<file path="src/rtl/cnn_cfg_pkg.sv">
// rtl/cnn_cfg_pkg.sv - shared conv layer constants and sequencer state encoding
package cnn_cfg_pkg;

    localparam int K        = 5;
    localparam int OUT_SIZE = 28;
    localparam int OUT_CH   = 6;
    localparam int IN_CH    = 1;
    localparam int N_STEP   = 4;

    typedef enum logic [1:0] {
        ST_IDLE = 2'd0,
        ST_RUN  = 2'd1,
        ST_DONE = 2'd2
    } seq_state_t;

endpackage

</file>
<file path="src/rtl/wrap_counter.sv">
// rtl/wrap_counter.sv - stepping counter that returns to zero once the next step would reach LIMIT
module wrap_counter #(
    parameter int WIDTH = 8,
    parameter int STEP  = 1,
    parameter int LIMIT = 2
) (
    input  logic             clock,
    input  logic             rst_n,
    input  logic             clr,
    input  logic             en,
    output logic [WIDTH-1:0] value,
    output logic             wrap
);

    // wrap is qualified by en so counters chain directly: wrap of one is en of the next
    assign wrap = en && (int'(value) + STEP >= LIMIT);

    always_ff @(posedge clock or negedge rst_n) begin
        if (!rst_n) begin
            value <= '0;
        end else if (clr) begin
            value <= '0;
        end else if (en) begin
            value <= wrap ? '0 : value + WIDTH'(STEP);
        end
    end

endmodule

</file>
<file path="src/rtl/conv_loop_sequencer.sv">
// rtl/conv_loop_sequencer.sv - nested m/r/c/n/i/j loop index generator for one conv layer pass
module conv_loop_sequencer #(
    parameter int K        = cnn_cfg_pkg::K,
    parameter int OUT_SIZE = cnn_cfg_pkg::OUT_SIZE,
    parameter int OUT_CH   = cnn_cfg_pkg::OUT_CH,
    parameter int IN_CH    = cnn_cfg_pkg::IN_CH,
    parameter int N_STEP   = cnn_cfg_pkg::N_STEP
) (
    input  logic        clock,
    input  logic        rst_n,
    input  logic        start,
    input  logic        abort,
    input  logic        stall,
    output logic        busy,
    output logic        idx_valid,
    output logic [7:0]  m,
    output logic [7:0]  r,
    output logic [7:0]  c,
    output logic [7:0]  n,
    output logic [3:0]  i,
    output logic [3:0]  j,
    output logic        tap_first,
    output logic        tap_last,
    output logic [15:0] pix_addr,
    output logic        done
);

    if (K < 1 || K > 16 || OUT_SIZE < 1 || OUT_SIZE > 255 || OUT_CH < 1 || OUT_CH > 255 ||
        IN_CH < 1 || IN_CH > 255 || N_STEP < 1) begin : g_param_check
        $error("conv_loop_sequencer: layer parameter out of range");
    end

    cnn_cfg_pkg::seq_state_t state;

    logic advance;
    logic wrap_j, wrap_i, wrap_n, wrap_c, wrap_r, wrap_m;

    assign advance = idx_valid && !stall;

    wrap_counter #(.WIDTH(4), .STEP(1), .LIMIT(K)) u_cnt_j (
        .clock(clock), .rst_n(rst_n), .clr(abort), .en(advance), .value(j), .wrap(wrap_j));
    wrap_counter #(.WIDTH(4), .STEP(1), .LIMIT(K)) u_cnt_i (
        .clock(clock), .rst_n(rst_n), .clr(abort), .en(wrap_j), .value(i), .wrap(wrap_i));
    wrap_counter #(.WIDTH(8), .STEP(N_STEP), .LIMIT(IN_CH)) u_cnt_n (
        .clock(clock), .rst_n(rst_n), .clr(abort), .en(wrap_i), .value(n), .wrap(wrap_n));
    wrap_counter #(.WIDTH(8), .STEP(1), .LIMIT(OUT_SIZE)) u_cnt_c (
        .clock(clock), .rst_n(rst_n), .clr(abort), .en(wrap_n), .value(c), .wrap(wrap_c));
    wrap_counter #(.WIDTH(8), .STEP(1), .LIMIT(OUT_SIZE)) u_cnt_r (
        .clock(clock), .rst_n(rst_n), .clr(abort), .en(wrap_c), .value(r), .wrap(wrap_r));
    wrap_counter #(.WIDTH(8), .STEP(1), .LIMIT(OUT_CH)) u_cnt_m (
        .clock(clock), .rst_n(rst_n), .clr(abort), .en(wrap_r), .value(m), .wrap(wrap_m));

    // Every counter wraps on the final advance, so DONE sees all-zero indices without a clear
    always_ff @(posedge clock or negedge rst_n) begin
        if (!rst_n) begin
            state     <= cnn_cfg_pkg::ST_IDLE;
            busy      <= 1'b0;
            idx_valid <= 1'b0;
            done      <= 1'b0;
        end else begin
            case (state)
                cnn_cfg_pkg::ST_IDLE: begin
                    done <= 1'b0;
                    if (start && !abort) begin
                        state     <= cnn_cfg_pkg::ST_RUN;
                        busy      <= 1'b1;
                        idx_valid <= 1'b1;
                    end
                end
                cnn_cfg_pkg::ST_RUN: begin
                    if (abort) begin
                        state     <= cnn_cfg_pkg::ST_IDLE;
                        busy      <= 1'b0;
                        idx_valid <= 1'b0;
                    end else if (wrap_m) begin
                        state     <= cnn_cfg_pkg::ST_DONE;
                        busy      <= 1'b0;
                        idx_valid <= 1'b0;
                        done      <= 1'b1;
                    end
                end
                default: begin
                    state     <= cnn_cfg_pkg::ST_IDLE;
                    busy      <= 1'b0;
                    idx_valid <= 1'b0;
                    done      <= 1'b0;
                end
            endcase
        end
    end

    assign tap_first = idx_valid && (n == 8'd0) && (i == 4'd0) && (j == 4'd0);
    assign tap_last  = idx_valid && (int'(n) + N_STEP >= IN_CH) &&
                       (i == 4'(K - 1)) && (j == 4'(K - 1));

    assign pix_addr = 16'(m) * 16'(OUT_SIZE * OUT_SIZE) + 16'(r) * 16'(OUT_SIZE) + 16'(c);

endmodule

</file>
<file path="config.mk">
export PLATFORM = ihp-sg13g2
export DESIGN_NAME = conv_loop_sequencer
export DESIGN_NICKNAME = d
export VERILOG_FILES = /design/src/rtl/cnn_cfg_pkg.sv /design/src/rtl/wrap_counter.sv /design/src/rtl/conv_loop_sequencer.sv
export SDC_FILE = /design/constraint.sdc
export NUM_CORES = 1
export LEC_CHECK = 0
export BUFFER_PORTS_ARGS = -buffer_cell sg13g2_buf_2
export CAP_MARGIN = 20
export CORE_AREA = 18 18 155 158
export DETAILED_ROUTE_END_ITERATION = 12
export DIE_AREA = 0 0 173 176
export PLACE_DENSITY_LB_ADDON = 0.1
export SYNTH_ARGS = -nofsm -noshare
export SYNTH_HDL_FRONTEND = slang
export SYNTH_SLANG_ARGS = --single-unit
</file>
<file path="constraint.sdc">
create_clock -name clock -period 3.96 [get_ports clock]
set_input_delay 0.792 -clock clock [delete_from_list [all_inputs] [get_ports clock]]
set_output_delay 0.792 -clock clock [all_outputs]
set_load 0.02 [all_outputs]
</file>
==> out/metrics.cfg, run 1 <==
[status]
outcome=complete, no violations

[global_routing]
antenna_found_initial=0
grt_first_pass_wirelength_mm=25.6
overflow=0
grt_max_degree=9
grt_usage=0.0704
grt_pass1_vias=4113

[routing]
dr_wl_metal4_um=415
metal2_length_mm=8.57
drt_drc_violations_left=0
detail-route-antenna-nets=0
vias=4015
vias_per_cell=6.19
avgRoutedWirePerCell_um=24.3
first_pass_iters=4
drt-initial-drc-count=230
wirelength_mm=15.8
wl_metal3_mm=6.81

[sta]
final-hold-violation-count=0
clock_skew_ns=0.00687
period_share=0.934
maxSlewHeadroom=0.866
fmax_mhz=270
setup_tns_ns=0
post-route-min-period_ns=3.70
drv_fanout=0
setup_viol=0
slew_violations=0
tightest_slew_ns=0.336

[synthesis]
syn_avg_cell_area_um2=12.8
ys_seq_elements=41
ys.flop_type=dfrbpq_1
ys_warn_count=1
yosysUniqueCellTypes=36
synth_cells=588
yosysSeqAreaShare=0.268
synthesis.area_um2=7510

[final_layout]
nNetsFinal=649
stdcell_count=649
drive_gt1_frac=0.131
area_growth_syn_to_layout_pct=5.92
antenna_cells=0

[floorplan]
initial_core_util=0.405
rows=36
io_pins=66
die-area_um2=30400
core-area_um2=18600
die_y_um=176
nWellTaps=0
fp.dieW_um=173

[critical_path]
crit_chain=buf_1 -> buf_1 -> inv_2 -> a21o_1 -> a22oi_1 -> a21oi_1 -> or2_1 -> a221oi_1 -> or4_1 -> a21oi_1 -> or2_1 -> a221oi_1 -> buf_2 -> mux2_1 -> xnor2_1 -> buf_2
startpoint=u_cnt_r.value[0]
worstReg2RegStart=idx_valid
critPathBufInv=5
crit_family=compound AO/OA/AOI/OAI gates
cp-endpoint=pix_addr[15]
cpPeakStageDelay_ns=0.25
worstPathMaxFanout=8
r2r_setup_slack_ns=1.65
r2r-end=u_cnt_m.value[6]
required_ns=3.17
arrival_ns=2.91
critical_path_class=reg -> out
slowest_stage=dfrbpq_1
cp.depth=16
crit_path_start_kind=register
critPathCaptureType=output pin
reg2regPathDepth=10

[placement]
place_hpwl_mm=12.7
port_buffers=63
place_inst=630
gp_congestion=0.519

[clock_tree]
numCtsBuffers=9
clk_latency_ns=0.23
cts_tree=done
clock_path_buffers=2
h-tree-depth=3
clkTransAtPathRegs_ns=0.05
clock-root-buffer=buf_4
clock_sinks=41

[power_and_ir_drop]
peakVddDrop_mv=2.27
leakage_uw=0.683
powerDensity_nw_per_um2=97.5

[worst_hold_path]
holdCritPathClass=reg -> reg

[job]
drv_cap=0

power breakdown:
part	total (uW)	switching, uW	internal, uW
Combinational	25.4	17.9	7.47
Clock	189	99.1	88.8
Sequential	562	1.83	560
area by class of cell:
| class | count | area, um^2 |
|---|---|---|
| Clock inverter | 7 | 38.1 |
| Tie cell | 2 | 14.5 |
| Clock buffer | 9 | 131 |
| Sequential cell | 41 | 2010 |
| Multi-Input combinational cell | 462 | 4750 |
| Fill cell | 1220 | 10600 |
| Timing Repair Buffer | 106 | 891 |
| Inverter | 22 | 122 |
how the worst min path moves through the flow:
stage	to	cells after the start	slack [ns]	from
2_1_floorplan	idx_valid	1	0.25	state[1]
3_3_place_gp	idx_valid	1	0.26	state[1]
3_5_place_dp	idx_valid	1	0.26	state[1]
4_1_cts	idx_valid	1	0.27	state[1]
5_1_grt	idx_valid	1	0.28	state[1]
6_report	idx_valid	1	0.27	state[1]
what timing repair did:
item                                   CTS  global route
endpoints found under the hold margin    0             0
gates resized for setup                  0             2
setup buffers                            0             3
hold buffers                             0             0
setup endpoints to repair                0             3
Yosys cell counts, types with 5 or more instances:
master    instances  area, um^2
nand2_1          46         334
dfrbpq_1         41        2010
nand3b_1          6        76.2
or2_1            12         109
buf_2            14         127
and4_1            7         102
a21oi_1          47         426
and2_1           24         218
xor2_1           14         203
nor4_1            7        76.2
a21o_1           10         127
a221oi_1         17         247
xnor2_1          45         653
buf_8             5         118
buf_1            37         269
buf_4             5        72.6
nor2b_1          27         245
o21ai_1          42         381
inv_1            22         120
and3_1            5        63.5
nand2b_1         22         200
mux2_1           11         200
nor2_1           63         457
nor3_1           16         145
nand4_1          10         109
a22oi_1          10         108
nand3_1           8        72.6
registers in the layout, indices dropped and copies added (netlist names):
name / flops
done: 1
idx_valid: 1
state: 1
u_cnt_c.value: 8
u_cnt_i.value: 4
u_cnt_j.value: 4
u_cnt_m.value: 8
u_cnt_n.value: 6
u_cnt_r.value: 8
placed cells by master, fill, tap and decap left out, drive strengths merged, types with 11 or more instances in the layout:
master    n
a221oi   17
nand2b   22
xnor2    45
o21ai    42
nor3     16
a21oi    49
mux2     11
dfrbpq   41
nor2b    29
nand2    47
nor2     63
xor2     14
buf     115
inv      29
and2     24
or2      12
worst reg2reg max path: cells and delay by family, from the launching register on:
| kind | cells | stage delay (ns) |
|---|---|---|
| DFF | 1 | 0.25 |
| and+or+nand+nor | 9 | 1.85 |
| AOI/OAI and AO/OA | 1 | 0.10 |
metal layers:
metal | up-vias | GRT usage | part of all wire
Metal1 | 2133 | - | -
Metal2 | 1814 | 0.184 | 0.54
Metal3 | 66 | 0.107 | 0.43
Metal4 | 2 | 0.000450 | 0.026
Metal5 | - | 0 | 0.00019
logic make-up after synthesis:
logic type             Yosys count  synth area share
other                            1          0.000967
AND/OR/NAND/NOR                264             0.315
multiplexers                    11            0.0266
buffers and inverters           84             0.100
XOR/XNOR                        59             0.114
flip-flops                      41             0.268
AO/OA/AOI/OAI                  128             0.176
through the flow:
step	total power [uW]	utilization	cell area [um^2]	hold slack, ns	worst slack [ns]
6_report	775	0.429	7950	0.271	0.260
5_1_grt	805	0.429	7950	0.285	-0.00562
4_1_cts	783	0.427	7920	0.273	0.0692
3_5_place_dp	595	0.418	7750	0.259	0.343
3_3_place_gp	595	0.418	7750	0.257	0.410
2_1_floorplan	582	-	7510	0.249	0.793
Power figures use the tool's default switching activity.
==> run 2, diff against run 1 <==
CTS_CLUSTER_DIAMETER = 120   (was not set)
clock period = 3.89 ns   (was 3.96 ns; I/O delays follow)
==> run 2 against run 1 <==
Non-clock buffer count did not move. Setup slack got worse by 0.044 ns. Final area barely moved. Register-to-register slack got worse by 0.07 ns. Die area did not move. Highest routed layer unchanged.
==> out/metrics.cfg, run 2 (synthesis results as in run 1) <==
[status]
outcome=complete, no violations

[sta]
clock_skew_ns=0.00446  ; -0.00241 ns
drv_fanout=0  ; unchanged
final-hold-violation-count=0  ; unchanged
maxSlewHeadroom=0.863  ; -0.00280
slew_violations=0  ; unchanged
setup_viol=0  ; unchanged
post-route-min-period_ns=3.67
setup_tns_ns=0  ; unchanged
tightest_slew_ns=0.343  ; +0.00702 ns
fmax_mhz=272
hold_ws_ns=0.274  ; +0.00261 ns
rsz0062_at_grt=no
period_share=0.945

[floorplan]
core-area_um2=18600  ; unchanged
die-area_um2=30400  ; unchanged
rows=36  ; unchanged
die_y_um=176  ; unchanged
fp.dieW_um=173  ; unchanged
initial_core_util=0.405  ; unchanged
io_pins=66  ; unchanged
nWellTaps=0  ; unchanged

[placement]
dpl_cell_area_um2=7760  ; about the same
place_hpwl_mm=12.8  ; +0.45%
port_buffers=63  ; unchanged
gp_congestion=0.518  ; -0.12%

[routing]
vias=4078  ; +1.6%
avgRoutedWirePerCell_um=24.3  ; -0.32%
vias_per_cell=6.28  ; +1.6%
drt-initial-drc-count=223  ; -3.0%
detail-route-antenna-nets=0  ; unchanged
wirelength_mm=15.7  ; -0.32%
first_pass_iters=4  ; unchanged
drt_drc_violations_left=0  ; unchanged

[global_routing]
antenna_found_initial=0  ; unchanged
overflow=0  ; unchanged
grt_first_pass_wirelength_mm=25.6  ; +0.28%
grt_max_degree=9  ; unchanged
grt_usage=0.0712  ; +0.000838
grt_pass1_vias=4110  ; -0.073%

[critical_path]
required_ns=3.11  ; -0.06 ns
r2r_setup_slack_ns=1.58  ; -0.07 ns
critical_path_class=reg -> out
critPathCaptureType=output pin
arrival_ns=2.90  ; about the same
crit_path_start_kind=register
worstPathMaxFanout=8  ; unchanged

[clock_tree]
clock-root-buffer=buf_4
numCtsBuffers=9  ; unchanged
clock_sinks=41  ; unchanged
clk_latency_ns=0.23  ; about the same
clock_path_buffers=2  ; unchanged
ctsHoldBuffers=0  ; unchanged
clkTransAtPathRegs_ns=0.05  ; about the same
h-tree-depth=3  ; unchanged
cts_tree=done

[final_layout]
drive_gt1_frac=0.129  ; -0.00154
fillers=1230  ; +0.82%
reg.largest.list=u_cnt_c.value (8), u_cnt_m.value (8), u_cnt_r.value (8)
final_common_cell=buf_2
layout_common_cells=buf_2, nor2_1, a21oi_1
antenna_cells=0  ; unchanged
fin_area_um2=7950  ; about the same
area_growth_syn_to_layout_pct=5.87  ; about the same
fin_util=0.428  ; about the same
nNetsFinal=649  ; unchanged

[job]
drv_cap=0  ; unchanged

[power_and_ir_drop]
powerDensity_nw_per_um2=99.6  ; +2.1%
leakage_uw=0.682  ; -0.25%
peakVddDrop_mv=2.04  ; -9.8%
p_total_uw=791  ; +2.0%

[worst_hold_path]
holdCritPathClass=reg -> reg

[run 2: final cells by class]
class	instances	area, um^2	area share
repair buffers	106	891	0.112
flip-flops and latches	41	2010	0.253
clock buffers	9	131	0.0164
tie cells	2	14.5	0.00183
clock inverters	7	38.1	0.00479
inverters	22	120	0.0151
multi-input cells	462	4740	0.597
[run 2: critical path, cell delays in order, from the launching register on]
cell and delay [ns]:
dfrbpq_1 0.24, buf_1 0.16, and2_1 0.13, o21ai_1 0.16, and3_1 0.23, and4_2 0.22, mux2_1 0.17, nor4_2 0.25
nand2b_1 0.13, nand4_1 0.20, nor2b_1 0.13, a221oi_1 0.14, buf_2 0.13, mux2_1 0.17, xnor2_1 0.09, buf_2 0.10
[run 2: final timing paths]
path / from / end / depth (start not counted)
worst max-delay path: u_cnt_r.value[5] / pix_addr[15] / 15
worst min-delay path: state[1] / idx_valid / 1
worst max register to register: idx_valid / u_cnt_m.value[6] / 10
worst min register to register: state[1] / idx_valid / 1
max in group asynchronous: rst_n / u_cnt_m.value[1] / 3
min in group asynchronous: rst_n / u_cnt_j.value[3] / 1
[run 2: what timing repair did]
item                                    4_1_cts  5_1_grt
endpoints found under the hold margin         0        0
setup buffers                                 0        2
endpoints found under the setup margin        0        1
resized for setup                             0        1
[run 2: layer usage]
| metal | GRT usage | wire length (um) |
|---|---|---|
| Metal5 | 0 | 24 |
| Metal4 | 0 | 380 |
| Metal3 | 0.107 | 6860 |
| Metal2 | 0.188 | 8490 |
[run 2: power by group]
group          internal (uW)  switching (uW)
combinational           7.46            18.4
clock                   90.5             103
sequential               570            1.86
[run 2: per-stage QoR]
stage               instances  setup slack, ns
floorplan                 589            0.737
global placement          631            0.503
detailed placement        631            0.438
CTS                       647            0.139
global route              649           0.0123
finish                    649            0.216
==> run 3, diff against run 2 <==
CORE_AREA = 18 18 141 174   (was 18 18 155 158)
DIE_AREA = 0 0 159 192   (was 0 0 173 176)
==> run 3 against run 2 <==
Final area grew 1.1%. Combinational power up 2%. Critical path depth unchanged. Non-clock buffer count rose by 2. Via count up 0.98%. Critical path type unchanged. Critical endpoint unchanged.
==> out/metrics.cfg, run 3 (synthesis results as in run 1) <==
[global_routing]
grt.busiest_layer=Metal2
grt_first_pass_wirelength_mm=25.5  ; -0.53%
use_metal3=0.101  ; -0.00690
grt_use_metal2=0.200  ; +0.0125
grtUsagemetal4=0  ; unchanged
grt_max_degree=9  ; unchanged
grt_pass1_vias=4048  ; -1.5%
grt_usage=0.0718  ; +0.000617
overflow=0  ; unchanged
antenna_found_initial=0  ; unchanged

[power_and_ir_drop]
leakage_uw=0.705  ; +3.5%
powerDensity_nw_per_um2=111  ; +12%
seq_power_share=0.643  ; -0.079
peakVddDrop_mv=1.31  ; -36%
swShare=0.154  ; -0.00162
p_sw_uw=137  ; +12%
power_frac_clock=0.328  ; +0.083
p_total_uw=893  ; +13%
power.internal_uw=755  ; +13%
p_comb_frac=0.029  ; -0.004

[floorplan]
fp.dieW_um=159  ; -8.1%
initial_core_util=0.396  ; -0.00894
nWellTaps=0  ; unchanged
die_y_um=192  ; +9.1%
core-area_um2=19000  ; +2.3%
io_pins=66  ; unchanged
rows=41  ; +14%
die-area_um2=30500  ; +0.26%

[critical_path]
r2r-end=u_cnt_m.value[6]
startpoint=u_cnt_r.value[1]
reg2regPathDepth=10  ; unchanged
worstPathMaxFanout=8  ; unchanged
arrival_ns=2.82  ; -0.08 ns
critical_path_class=reg -> out
worstReg2RegStart=idx_valid
required_ns=3.11  ; about the same
r2r_setup_slack_ns=1.55  ; -0.03 ns
critPathCaptureType=output pin
crit_path_start_kind=register

[sta]
setup_ws_ns=0.290  ; +0.0745 ns
fmax_mhz=278  ; +2.1%
final-hold-violation-count=0  ; unchanged
hold_ws_ns=0.278  ; +0.00414 ns
clock_skew_ns=0.00448  ; +0.0000172 ns
period_share=0.925  ; -0.0191
rsz0062_at_grt=no
maxSlewHeadroom=0.857  ; -0.00642
slew_violations=0  ; unchanged
post-route-min-period_ns=3.60  ; -0.0745 ns
tightest_slew_ns=0.359  ; +0.0161 ns
setup_viol=0  ; unchanged
drv_fanout=0  ; unchanged
setup_tns_ns=0  ; unchanged

[routing]
drt-initial-drc-count=341  ; +53%
vias_per_cell=6.33  ; +0.67%
detail-route-antenna-nets=0  ; unchanged
first_pass_iters=4  ; unchanged
wirelength_mm=16.3  ; +3.3%
vias=4118  ; +0.98%
drt_drc_violations_left=0  ; unchanged
avgRoutedWirePerCell_um=25.0  ; +3.0%

[worst_hold_path]
hold_depth=1  ; unchanged
min_from=state[1]
whs_endpoint=idx_valid
holdCritPathClass=reg -> reg

[final_layout]
fillers=1259  ; +2.4%
reg.largest.list=u_cnt_c.value (8), u_cnt_m.value (8), u_cnt_r.value (8)
stdcell_count=651  ; +0.31%
seqCellArea_um2=2010  ; unchanged
layout_common_cells=buf_2, nor2_1, a21oi_1
multi_input_area_um2=4740  ; -0.11%
final_common_cell=buf_2
area_growth_syn_to_layout_pct=7.03
nNetsFinal=651  ; +0.31%
antenna_cells=0  ; unchanged
drive_gt1_frac=0.124  ; -0.00501

[clock_tree]
numCtsBuffers=9  ; unchanged
clock-root-buffer=buf_8
clkTransAtPathRegs_ns=0.03  ; -0.02 ns
ctsHoldBuffers=0  ; unchanged
clock_sinks=41  ; unchanged
clock_path_buffers=2  ; unchanged
h-tree-depth=3  ; unchanged
cts_tree=done
clk_latency_ns=0.17  ; -0.06 ns

[placement]
port_buffers=63  ; unchanged
gp_congestion=0.525  ; +1.3%
place_hpwl_mm=13.2  ; +3.5%
place_ws_ns=0.396  ; -0.0416 ns
place_inst=633  ; +0.32%

[status]
outcome=complete, no violations

[job]
drv_cap=0  ; unchanged

[run 3: changes by cell type in the layout (fill, tap and decap cells not counted)]
cell / previous run / this run
buf_2: 67 / 65
buf_1: 39 / 43
buf_4: 9 / 0
buf_8: 0 / 9
nand2b_1: 21 / 22
nand2b_2: 1 / 0
[run 3: cell type report]
| type | instances | area share |
|---|---|---|
| inverter | 22 | 0.0149 |
| timing repair buffer | 108 | 0.112 |
| clock inverter | 7 | 0.00474 |
| multi-input combinational | 462 | 0.590 |
| tie | 2 | 0.00181 |
| sequential | 41 | 0.250 |
| clock buffer | 9 | 0.0264 |
[run 3: repair_timing]
item	CTS	global route
setup buffers	0	2
hold endpoints to repair	0	0
resized for setup	0	0
setup endpoints to repair	0	1
[run 3: per-stage QoR]
step	area (um^2)	utilization
2_1_floorplan	7510	-
3_3_place_gp	7770	0.409
3_5_place_dp	7770	0.409
4_1_cts	8020	0.423
5_1_grt	8030	0.424
6_report	8030	0.424
[run 3: metal layers]
layer | part of all wire | wire length, um | vias up
Metal5 | 0 | 0 | -
Metal4 | 0.036 | 580 | 0
Metal3 | 0.40 | 6550 | 79
Metal2 | 0.56 | 9130 | 1907
Metal1 | - | - | 2132
[run 3: worst max path at each step]
stage	endpoint	slack [ns]	depth (start not counted)
floorplan	pix_addr[15]	0.74	15
global placement	pix_addr[15]	0.46	14
detailed placement	pix_addr[15]	0.40	14
CTS	pix_addr[15]	0.20	14
global route	pix_addr[15]	0.03	16
finish	pix_addr[15]	0.29	15
[run 3: power groups by stage]
| stage | clock (uW) | sequential (uW) | combinational, uW |
|---|---|---|---|
| final | 293 | 574 | 26.3 |
| after global routing | 313 | 574 | 29.1 |
| after CTS | 298 | 574 | 26.9 |
| after detailed placement | 0 | 579 | 26.9 |
| after global placement | 0 | 579 | 26.5 |
| after floorplan | 0 | 580 | 13.0 |
[run 3: critical path, stage by stage, from the launching register on]
cell and delay [ns]:
dfrbpq_1 0.26, buf_1 0.19, nor2b_1 0.26, o21ai_1 0.11, and3_1 0.17, and4_1 0.11
nor3_1 0.26, xor2_1 0.25, nand2_1 0.08, nand4_1 0.19, nor2b_1 0.12, a221oi_1 0.14
buf_2 0.13, mux2_1 0.17, xnor2_1 0.10, buf_2 0.11
